`config.mk`:
```
export PLATFORM = asap7
export DESIGN_NAME = collision_engine
export DESIGN_NICKNAME = d
export VERILOG_FILES = /design/src/rtl/collision_engine.sv
export SDC_FILE = /design/constraint.sdc
export NUM_CORES = 1
export LEC_CHECK = 0
export ABC_AREA = 1
export BUFFER_PORTS_ARGS = -buffer_cell BUFx2_ASAP7_75t_R
export CORE_ASPECT_RATIO = 0.6
export CORE_MARGIN = 1
export CORE_UTILIZATION = 51
export CORNER = TC
export CTS_CLUSTER_DIAMETER = 20
export CTS_CLUSTER_SIZE = 25
export DETAILED_ROUTE_END_ITERATION = 8
export PLACE_DENSITY = 0.7
export SYNTH_ARGS = -nofsm -noshare
export SYNTH_HDL_FRONTEND = slang
export SYNTH_SLANG_ARGS = --single-unit
```
`constraint.sdc`:
```
# times in ps, capacitances in fF
create_clock -name clk -period 370 [get_ports clk]
set_input_delay 74 -clock clk [delete_from_list [all_inputs] [get_ports clk]]
set_output_delay 74 -clock clk [all_outputs]
set_load 10 [all_outputs]
```
`src/rtl/collision_engine.sv`:
```
// Lane-by-lane player/obstacle collision scanner with lives, grace window and game-over tracking.
// One lane is evaluated per cycle from values captured when the scan starts.
module collision_engine #(
  parameter int N_LANES      = 3,
  parameter int LANE_TOP0    = 0,
  parameter int LANE_PITCH   = 40,
  parameter int LANE_H       = 35,
  parameter int LOW_OFS      = 15,
  parameter int OBS_X        = 25,
  parameter int OBS_W        = 6,
  parameter int PLAYER_W     = 5,
  parameter int PLAYER_H     = 7,
  parameter int LIVES        = 3,
  parameter int GRACE_FRAMES = 4
) (
  input  logic                   clk,
  input  logic                   resetn,
  input  logic                   start,
  input  logic [7:0]             curr_x,
  input  logic [6:0]             curr_y,
  input  logic                   crouch,
  input  logic [2*N_LANES-1:0]   lanes,
  input  logic                   clear_game,
  output logic                   busy,
  output logic                   done,
  output logic                   collision,
  output logic [2:0]             hit_lane,
  output logic                   counted,
  output logic [3:0]             lives_left,
  output logic                   grace,
  output logic                   game_over,
  output logic [1:0]             dbg_state
);

  typedef enum logic [1:0] {
    IDLE   = 2'd0,
    SCAN   = 2'd1,
    REPORT = 2'd2
  } state_t;

  localparam logic [2:0]  LAST_LANE  = 3'(N_LANES - 1);
  localparam logic [15:0] OBS_RIGHT  = 16'(OBS_X + OBS_W - 1);
  localparam logic [15:0] OBS_LEFT   = 16'(OBS_X);
  localparam logic [15:0] P_W_M1     = 16'(PLAYER_W - 1);
  localparam logic [15:0] P_H_M1     = 16'(PLAYER_H - 1);
  localparam logic [3:0]  LIVES_INIT = 4'(LIVES);
  localparam logic [7:0]  GRACE_INIT = 8'(GRACE_FRAMES);

  state_t state, state_nx;

  logic [7:0]           cap_x;
  logic [6:0]           cap_y;
  logic                 cap_crouch;
  logic [2*N_LANES-1:0] cap_lanes;
  logic [2:0]           lane_cnt;
  logic                 acc_hit;
  logic [2:0]           acc_lane;
  logic [7:0]           grace_cnt;

  logic [15:0] px, py;
  logic [15:0] lane_top, lane_bot, band_top;
  logic [1:0]  code;
  logic        code_active, x_ovl, y_ovl, lane_hit;

  // Handshake: start is a one-cycle request honoured only in IDLE (busy=0);
  // requests while busy are dropped, and each accepted start yields exactly one done pulse.
  assign busy      = (state != IDLE);
  assign grace     = (grace_cnt != 8'd0);
  assign dbg_state = state;

  always_comb begin
    state_nx = state;
    case (state)
      IDLE:    if (start) state_nx = SCAN;
      SCAN:    if (lane_cnt == LAST_LANE) state_nx = REPORT;
      REPORT:  state_nx = IDLE;
      default: state_nx = IDLE;
    endcase
  end

  // 16-bit geometry keeps every edge sum clear of wrap-around at the input extremes.
  always_comb begin
    px          = {8'd0, cap_x};
    py          = {9'd0, cap_y};
    lane_top    = 16'(LANE_TOP0) + 16'(lane_cnt) * 16'(LANE_PITCH);
    lane_bot    = lane_top + 16'(LANE_H);
    code        = cap_lanes[{lane_cnt, 1'b0} +: 2];
    band_top    = (code == 2'b01) ? lane_top + 16'(LOW_OFS) : lane_top;
    code_active = (code == 2'b01) || (code == 2'b11) || ((code == 2'b10) && !cap_crouch);
    x_ovl       = (px <= OBS_RIGHT) && ((px + P_W_M1) >= OBS_LEFT);
    y_ovl       = (py <= lane_bot) && ((py + P_H_M1) >= band_top);
    lane_hit    = code_active && x_ovl && y_ovl;
  end

  always_ff @(posedge clk) begin
    if (!resetn) begin
      state <= IDLE;
    end else begin
      state <= state_nx;
    end
  end

  always_ff @(posedge clk) begin
    if (!resetn) begin
      cap_x      <= 8'd0;
      cap_y      <= 7'd0;
      cap_crouch <= 1'b0;
      cap_lanes  <= '0;
      lane_cnt   <= 3'd0;
      acc_hit    <= 1'b0;
      acc_lane   <= 3'd0;
      done       <= 1'b0;
      collision  <= 1'b0;
      hit_lane   <= 3'd0;
      counted    <= 1'b0;
      lives_left <= LIVES_INIT;
      grace_cnt  <= 8'd0;
      game_over  <= 1'b0;
    end else begin
      done <= 1'b0;
      case (state)
        IDLE: begin
          if (start) begin
            cap_x      <= curr_x;
            cap_y      <= curr_y;
            cap_crouch <= crouch;
            cap_lanes  <= lanes;
            lane_cnt   <= 3'd0;
            acc_hit    <= 1'b0;
            acc_lane   <= 3'd0;
          end
        end
        SCAN: begin
          if (lane_hit && !acc_hit) begin
            acc_hit  <= 1'b1;
            acc_lane <= lane_cnt;
          end
          if (lane_cnt != LAST_LANE) lane_cnt <= lane_cnt + 3'd1;
        end
        REPORT: begin
          done      <= 1'b1;
          collision <= acc_hit;
          hit_lane  <= acc_hit ? acc_lane : 3'd0;
          counted   <= 1'b0;
          if (grace_cnt != 8'd0) begin
            grace_cnt <= grace_cnt - 8'd1;
          end else if (acc_hit && !game_over && !clear_game) begin
            counted    <= 1'b1;
            lives_left <= lives_left - 4'd1;
            grace_cnt  <= GRACE_INIT;
            if (lives_left == 4'd1) game_over <= 1'b1;
          end
        end
        default: ;
      endcase
      // A restart of the game overrides whatever the report would have done to lives.
      if (clear_game) begin
        lives_left <= LIVES_INIT;
        game_over  <= 1'b0;
        grace_cnt  <= 8'd0;
      end
    end
  end

endmodule
```
==> results of run 1 <==
[power breakdown]
group | switching [W] | total [W] | internal (W)
logic | 0.0000586 | 0.0000991 | 0.0000405
clock network | 0.0000504 | 0.0000811 | 0.0000307
registers | 0.00000695 | 0.000177 | 0.000170
[Yosys cell counts, types with 9 or more instances]
| cell | number |
|---|---|
| OAI21x1 | 16 |
| NOR2x1 | 21 |
| OA211x2 | 12 |
| AO21x1 | 12 |
| BUFx2 | 9 |
| DFFHQNx1 | 50 |
| INVx1 | 58 |
| AOI21x1 | 17 |
| NAND2x1 | 27 |
| OA21x2 | 34 |
| AND3x1 | 13 |
| AND2x2 | 10 |
[critical path, cell delays in order, from the launching register on]
cell      delay, ps
DFFHQNx1         64
AND3x2           39
AND3x1           36
AND3x4           34
NAND2x2          17
BUFx3            35
[worst max path at each step]
stage | startpoint | end | cells after the start
3_5_place_dp | lane_cnt[0] | acc_lane[2] | 11
6_report | grace_cnt[0] | grace | 5
5_1_grt | grace_cnt[0] | grace | 5
2_1_floorplan | dbg_state[1] | acc_hit | 9
3_3_place_gp | dbg_state[0] | grace_cnt[1] | 8
4_1_cts | grace_cnt[0] | grace | 5
[repair_timing]
| action | in CTS | in global routing |
|---|---|---|
| setup buffers | 0 | 1 |
| gates resized for setup | 1 | 1 |
| setup endpoints to repair | 1 | 1 |
| cloned | 0 | 0 |
[flip-flops by register name (all words and copies together), names as in the netlist, 2 cells and up]
signal / cells
acc_lane: 3
cap_lanes: 6
cap_x: 8
cap_y: 7
dbg_state: 2
grace_cnt: 8
hit_lane: 3
lane_cnt: 3
lives_left: 4
[cells by family after synthesis]
family | count (synthesis) | synth area share
DFF | 50 | 0.355
and+or+nand+nor | 107 | 0.269
AOI/OAI and AO/OA | 98 | 0.261
buffers and inverters | 73 | 0.0955
xor gates and xnor gates | 5 | 0.0195
[metrics by stage]
stage	utilization	hold WS (ps)	total power [W]	area, um2
2_1_floorplan	-	59.4	0.000269	41.1
3_5_place_dp	0.578	62.3	0.000282	45.1
3_3_place_gp	0.578	61.8	0.000281	45.1
6_report	0.588	34.2	0.000357	45.9
5_1_grt	0.588	31.6	0.000367	45.9
4_1_cts	0.587	33.9	0.000358	45.8
[cells in the final DEF, fill, tap and decap left out, types with 10 or more instances in the layout]
master	count
AO21x1	12
OAI21x1	16
OA211x2	12
AND3x1	12
NAND2x1	27
DFFHQNx1	50
AOI21x1	17
OA21x2	34
BUFx2	39
INVx1	58
AND2x2	10
NOR2x1	21
[area by class of cell]
class | instances | share of cell area
clock buffer | 6 | 0.0137
clock inverter | 1 | 0.00159
inverter | 61 | 0.0610
multi-input combinational | 210 | 0.492
sequential | 50 | 0.318
tap | 50 | 0.0318
timing repair buffer | 49 | 0.0823
[per-layer routing]
layer / up-vias / wire (um)
M7: - / 0
M3: 170 / 285
M4: 23 / 86
M1: 1176 / -
M6: 0 / 0
M2: 1537 / 382
M5: 0 / 14
==> impl_metrics.json, run 1 <==
{
  "outcome": "completed",
  "drv_slew": 0,
  "hold_viol": 0,
  "crit_required_ps": 296,
  "regToRegStartpoint": "lane_cnt[0]",
  "period_share": 0.976,
  "holdBufCountCts": 0,
  "cts-root-buf": "BUFx4",
  "hold_path_end": "cap_x[4]",
  "diodes": 0,
  "grt_usage": 0.0805,
  "vias_per_cell": 6.81,
  "worstSetupPathType": "register to primary output",
  "grt-ovfl-total": 0,
  "synth_top_area_share": 0.355,
  "syn_to_final_growth_pct": 11.8,
  "synthCells": 333,
  "gr-usage-m2": 0.227,
  "firstDrtPassIters": 4,
  "htreeDepth": 2,
  "min_period_ps": 361,
  "m4_usage": 0.0340,
  "r2r_cells": 11,
  "async_reset_ff_frac": 0,
  "cap_violations": 0,
  "die_x_um": 13.6,
  "rsz0062_at_grt": "false",
  "grt_pass1_wl_um": 1220,
  "synth_seq_cells": 50,
  "critPathLaunchType": "register",
  "final_nets": 403,
  "synth_flop_cell": "DFFHQNx1",
  "synthesis.nets": 359,
  "min-delay-start": "curr_x[4]",
  "synth_largest_area_cell": "DFFHQNx1",
  "ir_worst_vdd_uv": 2200,
  "p_per_area_nw_per_um2": 7780,
  "cts.reportedPaths.clkPinSlew_ps": 27,
  "reg2reg_to": "acc_lane[2]",
  "dp.cells": 419,
  "hpwl_um": 602,
  "cts_tree": "done",
  "relSlewSlack": 0.705,
  "routed_wl_um": 769,
  "netlist_area_um2": 41.1,
  "io_buffers": 40,
  "cp.arrival_ps": 287,
  "fin_setup_tns_ps": 0,
  "r2r_setup_slack_ps": 35,
  "cts_buffers": 5,
  "drc": 0,
  "ys_seq_area_frac": 0.355,
  "cp-end-kind": "primary output",
  "clock-skew-final_ps": 3.50,
  "nFillCells": 446,
  "ys_types": 34,
  "syn_avg_cell_area_um2": 0.123,
  "hold_path_depth": 2,
  "initial_core_util": 0.526,
  "clockBufferDepth": 2,
  "worst_pin_slew_ps": 94.2,
  "hold_class": "primary input to register",
  "multi_input_area_um2": 22.6,
  "die-area_um2": 122,
  "vias": 2906,
  "fp.dieH_um": 8.95,
  "layout_setup_ws_ps": 9.00,
  "drive_gt1_frac": 0.353,
  "gp_congestion": 0.585,
  "drt_iter0_markers": 67,
  "io_pins": 41,
  "clk_latency_ps": 59,
  "coreArea_um2": 78.0,
  "grt_max_degree": 34,
  "post-place-ws_ps": 34.6,
  "yosys-top-cells-area": "DFFHQNx1 36%, OA21x2 8.5%, INVx1 6.2%",
  "yosysWarnings": 1,
  "fmax_ghz": 2.77,
  "power_leakage_nw": 41.3,
  "grt_pass1_vias": 2538,
  "top_usage_layer": "M2",
  "grt_use_m3": 0.118,
  "setup_viol": 0,
  "fp-row-count": 25,
  "ant_nets": 0,
  "cp_max_fo": 4,
  "regArea_um2": 14.6,
  "stdcell_count": 427,
  "wl_per_cell_um": 1.80,
  "cts.sinks": 50
}
No activity file was read; power rests on OpenSTA's default activity.
==> run 2, diff against run 1 <==
==> constraint.sdc (replaced) <==
# times in ps, capacitances in fF
create_clock -name clk -period 370 [get_ports clk]
set_input_delay 74 -clock clk [delete_from_list [all_inputs] [get_ports clk]]
set_output_delay 74 -clock clk [all_outputs]
set_load 0.5 [all_outputs]
==> impl_metrics.json, run 2 (same netlist as run 1, synthesis figures left out) <==
{
  "ant_nets": 0,
  "post-cts-setup-buffers": 0,
  "final_nets": 402,
  "ir_worst_vdd_uv": 2200,
  "grt_usage": 0.0805,
  "post-place-ws_ps": 34.6,
  "fp.dieH_um": 8.95,
  "switching_share": 0.319,
  "grt_pass1_wl_um": 1220,
  "crit_required_ps": 296,
  "cap_violations": 0,
  "firstDrtPassIters": 2,
  "worst_pin_slew_ps": 95.4,
  "routed_wl_um": 764,
  "drc": 0,
  "grt-ovfl-total": 0,
  "rsz0062_at_grt": "false",
  "hold_ws_ps": 34.4,
  "die-area_um2": 122,
  "p_per_area_nw_per_um2": 7730,
  "gp_congestion": 0.585,
  "initial_core_util": 0.526,
  "cts_tree": "done",
  "slowest_delay_ps": 66,
  "power_leakage_nw": 41.0,
  "die_x_um": 13.6,
  "dr_wl_m3_um": 286,
  "fin_setup_tns_ps": 0,
  "hold_class": "primary input to register",
  "cp_slowest_cell": "DFFHQNx1",
  "grt_max_degree": 34,
  "coreArea_um2": 78.0,
  "regToRegStartpoint": "lane_cnt[0]",
  "holdBufCountCts": 0,
  "p_switching_w": 0.000113,
  "diodes": 0,
  "htreeDepth": 2,
  "cp.arrival_ps": 284,
  "cts.sinks": 50,
  "wl_m2_um": 383,
  "final_common_cell": "INVx1",
  "cts_resized": 0,
  "vias_per_cell": 6.85,
  "dpl-instance-area_um2": 45.1,
  "stdcell_count": 426,
  "nFillCells": 441,
  "p_seq_frac": 0.499,
  "min_period_ps": 358,
  "pwr-share-comb": 0.271,
  "final_cell_mix": "58 x INVx1, 50 x DFFHQNx1, 40 x BUFx2, 34 x OA21x2, 27 x NAND2x1",
  "drive_gt1_frac": 0.348,
  "worstPathBufferInverterCount": 1,
  "cts-root-buf": "BUFx4",
  "hpwl_um": 602,
  "cts_buffers": 5,
  "setup_viol": 0,
  "critPathLaunchType": "register",
  "fp-row-count": 25,
  "wl_per_cell_um": 1.79,
  "relSlewSlack": 0.702,
  "internal_power_w": 0.000241,
  "layout_setup_ws_ps": 12.4,
  "drv_slew": 0,
  "cp_max_fo": 4,
  "io_buffers": 40,
  "crit_path_start": "grace_cnt[0]",
  "period_share": 0.967,
  "min-delay-start": "curr_y[6]",
  "cp-end-kind": "primary output",
  "drt_iter0_markers": 80,
  "syn_to_final_growth_pct": 11.5,
  "grt_pass1_vias": 2538,
  "cp_common_cell": "AND3x1",
  "pwr-share-clk": 0.230,
  "stdcell_area_um2": 45.8,
  "cts.reportedPaths.clkPinSlew_ps": 27,
  "outcome": "completed",
  "fmax_ghz": 2.80,
  "vias": 2918,
  "clock-skew-final_ps": 3.59,
  "top_regs": "cap_x x8, grace_cnt x8, cap_y x7",
  "io_pins": 41,
  "wl_m4_um": 80,
  "path_cells": "AND3x1, AND3x1, AND3x4, NAND2x2, BUFx2",
  "dp.cells": 419,
  "hold_viol": 0,
  "worstSetupPathType": "register to primary output",
  "crit_family": "simple AND/OR/NAND/NOR gates",
  "clockBufferDepth": 2,
  "clk_latency_ps": 59
}
[run 2: final timing paths]
path,end,slack (ps),depth (start not counted)
setup / recovery,grace,12,5
setup reg to reg,acc_lane[2],35,11
hold / removal,cap_y[6],34,2
hold reg to reg,acc_lane[2],62,2
[run 2: worst reg2reg max path, stage by stage (launching register included)]
cell	delay (ps)
DFFHQNx1	63
BUFx3	38
NAND2x2	26
NOR2x1	18
INVx1	15
AOI21x1	33
NAND3x1	27
NAND2x1	12
AOI21x1	14
AOI21x1	14
OAI21x1	26
AND4x2	40
[run 2: routing by layer]
layer / share of wire / GRT usage
M2: 0.50 / 0.227
M3: 0.37 / 0.118
M4: 0.10 / 0.0340
M5: 0.017 / 0.0176
M6: 0 / 0
M7: 0 / 0
[run 2: layout make-up]
cell class,instances,area [um2],share of cell area
repair buffers,48,3.67,0.0803
flip-flops and latches,50,14.6,0.319
multi-input cells,210,22.6,0.493
inverters,61,2.80,0.0612
well taps,50,1.46,0.0319
clock buffers,6,0.627,0.0137
clock inverters,1,0.0729,0.00159
[run 2: power groups by stage]
stage               combinational, W  clock (W)  sequential [W]
global placement           0.0000947          0        0.000183
floorplan                  0.0000833          0        0.000182
detailed placement         0.0000955          0        0.000183
global route                0.000100  0.0000864        0.000177
finish                     0.0000959  0.0000813        0.000177
CTS                        0.0000958  0.0000823        0.000177
[run 2: through the flow]
stage | utilization | power [W]
2_1_floorplan | - | 0.000266
3_3_place_gp | 0.578 | 0.000278
3_5_place_dp | 0.578 | 0.000279
4_1_cts | 0.587 | 0.000355
5_1_grt | 0.587 | 0.000364
6_report | 0.587 | 0.000354
==> run 3, diff against run 2 <==
--- a/config.mk
+++ b/config.mk
@@ -8,7 +8,7 @@
 export ABC_AREA = 1
 export BUFFER_PORTS_ARGS = -buffer_cell BUFx2_ASAP7_75t_R
 export CORE_ASPECT_RATIO = 0.6
-export CORE_MARGIN = 1
+export CORE_MARGIN = 1.2
 export CORE_UTILIZATION = 51
 export CORNER = TC
 export CTS_CLUSTER_DIAMETER = 20
==> impl_metrics.json, run 3 (same netlist as run 1, synthesis figures left out) <==
{
  "cp_slowest_cell": "DFFHQNx1",
  "dr_wl_m3_um": 269,
  "finalPower_w": 0.000380,
  "min_period_ps": 355,
  "gp_congestion": 0.575,
  "initial_core_util": 0.529,
  "crit_required_ps": 296,
  "regArea_um2": 14.6,
  "cts.sinks": 50,
  "fp.dieH_um": 9.35,
  "grt_usage": 0.0731,
  "ant_nets": 0,
  "holdBufCountCts": 0,
  "worstSetupPathType": "register to primary output",
  "cts_tree": "done",
  "final_nets": 401,
  "hold_ws_ps": 31.1,
  "cts.reportedPaths.clkPinSlew_ps": 31,
  "post-cts-setup-buffers": 0,
  "nFillCells": 446,
  "wl_per_cell_um": 1.77,
  "drc": 0,
  "period_share": 0.961,
  "top_regs": "cap_x x8, grace_cnt x8, cap_y x7",
  "htreeDepth": 2,
  "fin_util": 0.593,
  "vias_per_cell": 6.72,
  "cts-root-buf": "BUFx4",
  "dp.cells": 418,
  "cap_violations": 0,
  "power_leakage_nw": 41.2,
  "cp.arrival_ps": 281,
  "cts_buffers": 5,
  "hold_viol": 0,
  "clockBufferDepth": 2,
  "worst_pin_slew_ps": 81.3,
  "fmax_ghz": 2.81,
  "cp-end-kind": "primary output",
  "fin_setup_tns_ps": 0,
  "hpwl_um": 592,
  "final_cell_mix": "58 x INVx1, 50 x DFFHQNx1, 41 x BUFx2, 34 x OA21x2, 27 x NAND2x1",
  "syn_to_final_growth_pct": 12.1,
  "hold_class": "primary input to register",
  "die_x_um": 14.0,
  "clk_latency_ps": 61,
  "p_per_area_nw_per_um2": 8260,
  "stdcell_count": 426,
  "drive_gt1_frac": 0.348,
  "critPathLaunchType": "register",
  "grt_pass1_wl_um": 1200,
  "ir_worst_vdd_uv": 2260,
  "rsz0062_at_grt": "false",
  "routed_wl_um": 755,
  "io_pins": 41,
  "fp-row-count": 25,
  "cts_resized": 0,
  "coreArea_um2": 77.6,
  "clock-skew-final_ps": 5.34,
  "outcome": "completed",
  "drt_iter0_markers": 42,
  "io_buffers": 40,
  "final_common_cell": "INVx1",
  "wl_m2_um": 377,
  "wl_m4_um": 86,
  "path_cells": "AND3x1, AND3x1, AND3x4, NAND2x2, BUFx2",
  "drv_slew": 0,
  "die-area_um2": 131,
  "grt-ovfl-total": 0,
  "slowest_delay_ps": 67,
  "relSlewSlack": 0.746,
  "diodes": 0,
  "multi_input_area_um2": 22.6,
  "firstDrtPassIters": 3,
  "cp_max_fo": 4,
  "grt_max_degree": 34,
  "vias": 2861,
  "cp_common_cell": "AND3x1",
  "setup_viol": 0,
  "grt_pass1_vias": 2483
}
[run 3: cell types whose count changed in the layout (fill, tap and decap cells not counted)]
cell | before | now
BUFx4f | 1 | 0
BUFx24 | 0 | 1
BUFx6f | 1 | 0
BUFx2 | 40 | 41
[run 3: final cells by class]
| cell class | count | share of cell area |
|---|---|---|
| clock buffer | 7 | 0.0222 |
| clock inverter | 1 | 0.00158 |
| inverter | 61 | 0.0608 |
| multi-input combinational | 210 | 0.490 |
| sequential | 50 | 0.317 |
| tap | 50 | 0.0317 |
| timing repair buffer | 47 | 0.0767 |
[run 3: per-layer routing]
| metal | share of wire | track usage | vias up |
|---|---|---|---|
| M1 | - | - | 1173 |
| M4 | 0.11 | 0.0334 | 25 |
| M5 | 0.028 | 0.0208 | 0 |
| M7 | 0 | 0 | - |
| M6 | 0 | 0 | 0 |
| M2 | 0.50 | 0.205 | 1509 |
| M3 | 0.36 | 0.102 | 154 |
[run 3: critical path, delay by kind of cell (launching register included)]
family	cells	cell delay, ps
AND/OR/NAND/NOR	4	130
buffers and inverters	1	24
flip-flops	1	67
[run 3: metrics by stage]
step	area, um2	worst slack, ps
2_1_floorplan	41.1	46.6
3_3_place_gp	44.9	40.3
3_5_place_dp	44.9	35.3
4_1_cts	46.0	14.3
5_1_grt	46.0	5.58
6_report	46.0	14.6
[run 3: power breakdown]
part	switching [W]	internal (W)	total [W]	leakage [nW]
Sequential	0.00000684	0.000170	0.000176	11.1
Clock	0.0000537	0.0000552	0.000109	1.46
Combinational	0.0000546	0.0000400	0.0000947	28.7
[run 3: worst paths after layout]
kind	start	to	slack, ps	depth (start not counted)
setup reg to reg	lane_cnt[0]	acc_lane[2]	32	11
hold reg to reg	acc_lane[2]	acc_lane[2]	62	2
setup / recovery	grace_cnt[0]	grace	15	5
hold / removal	curr_y[4]	cap_y[4]	31	2
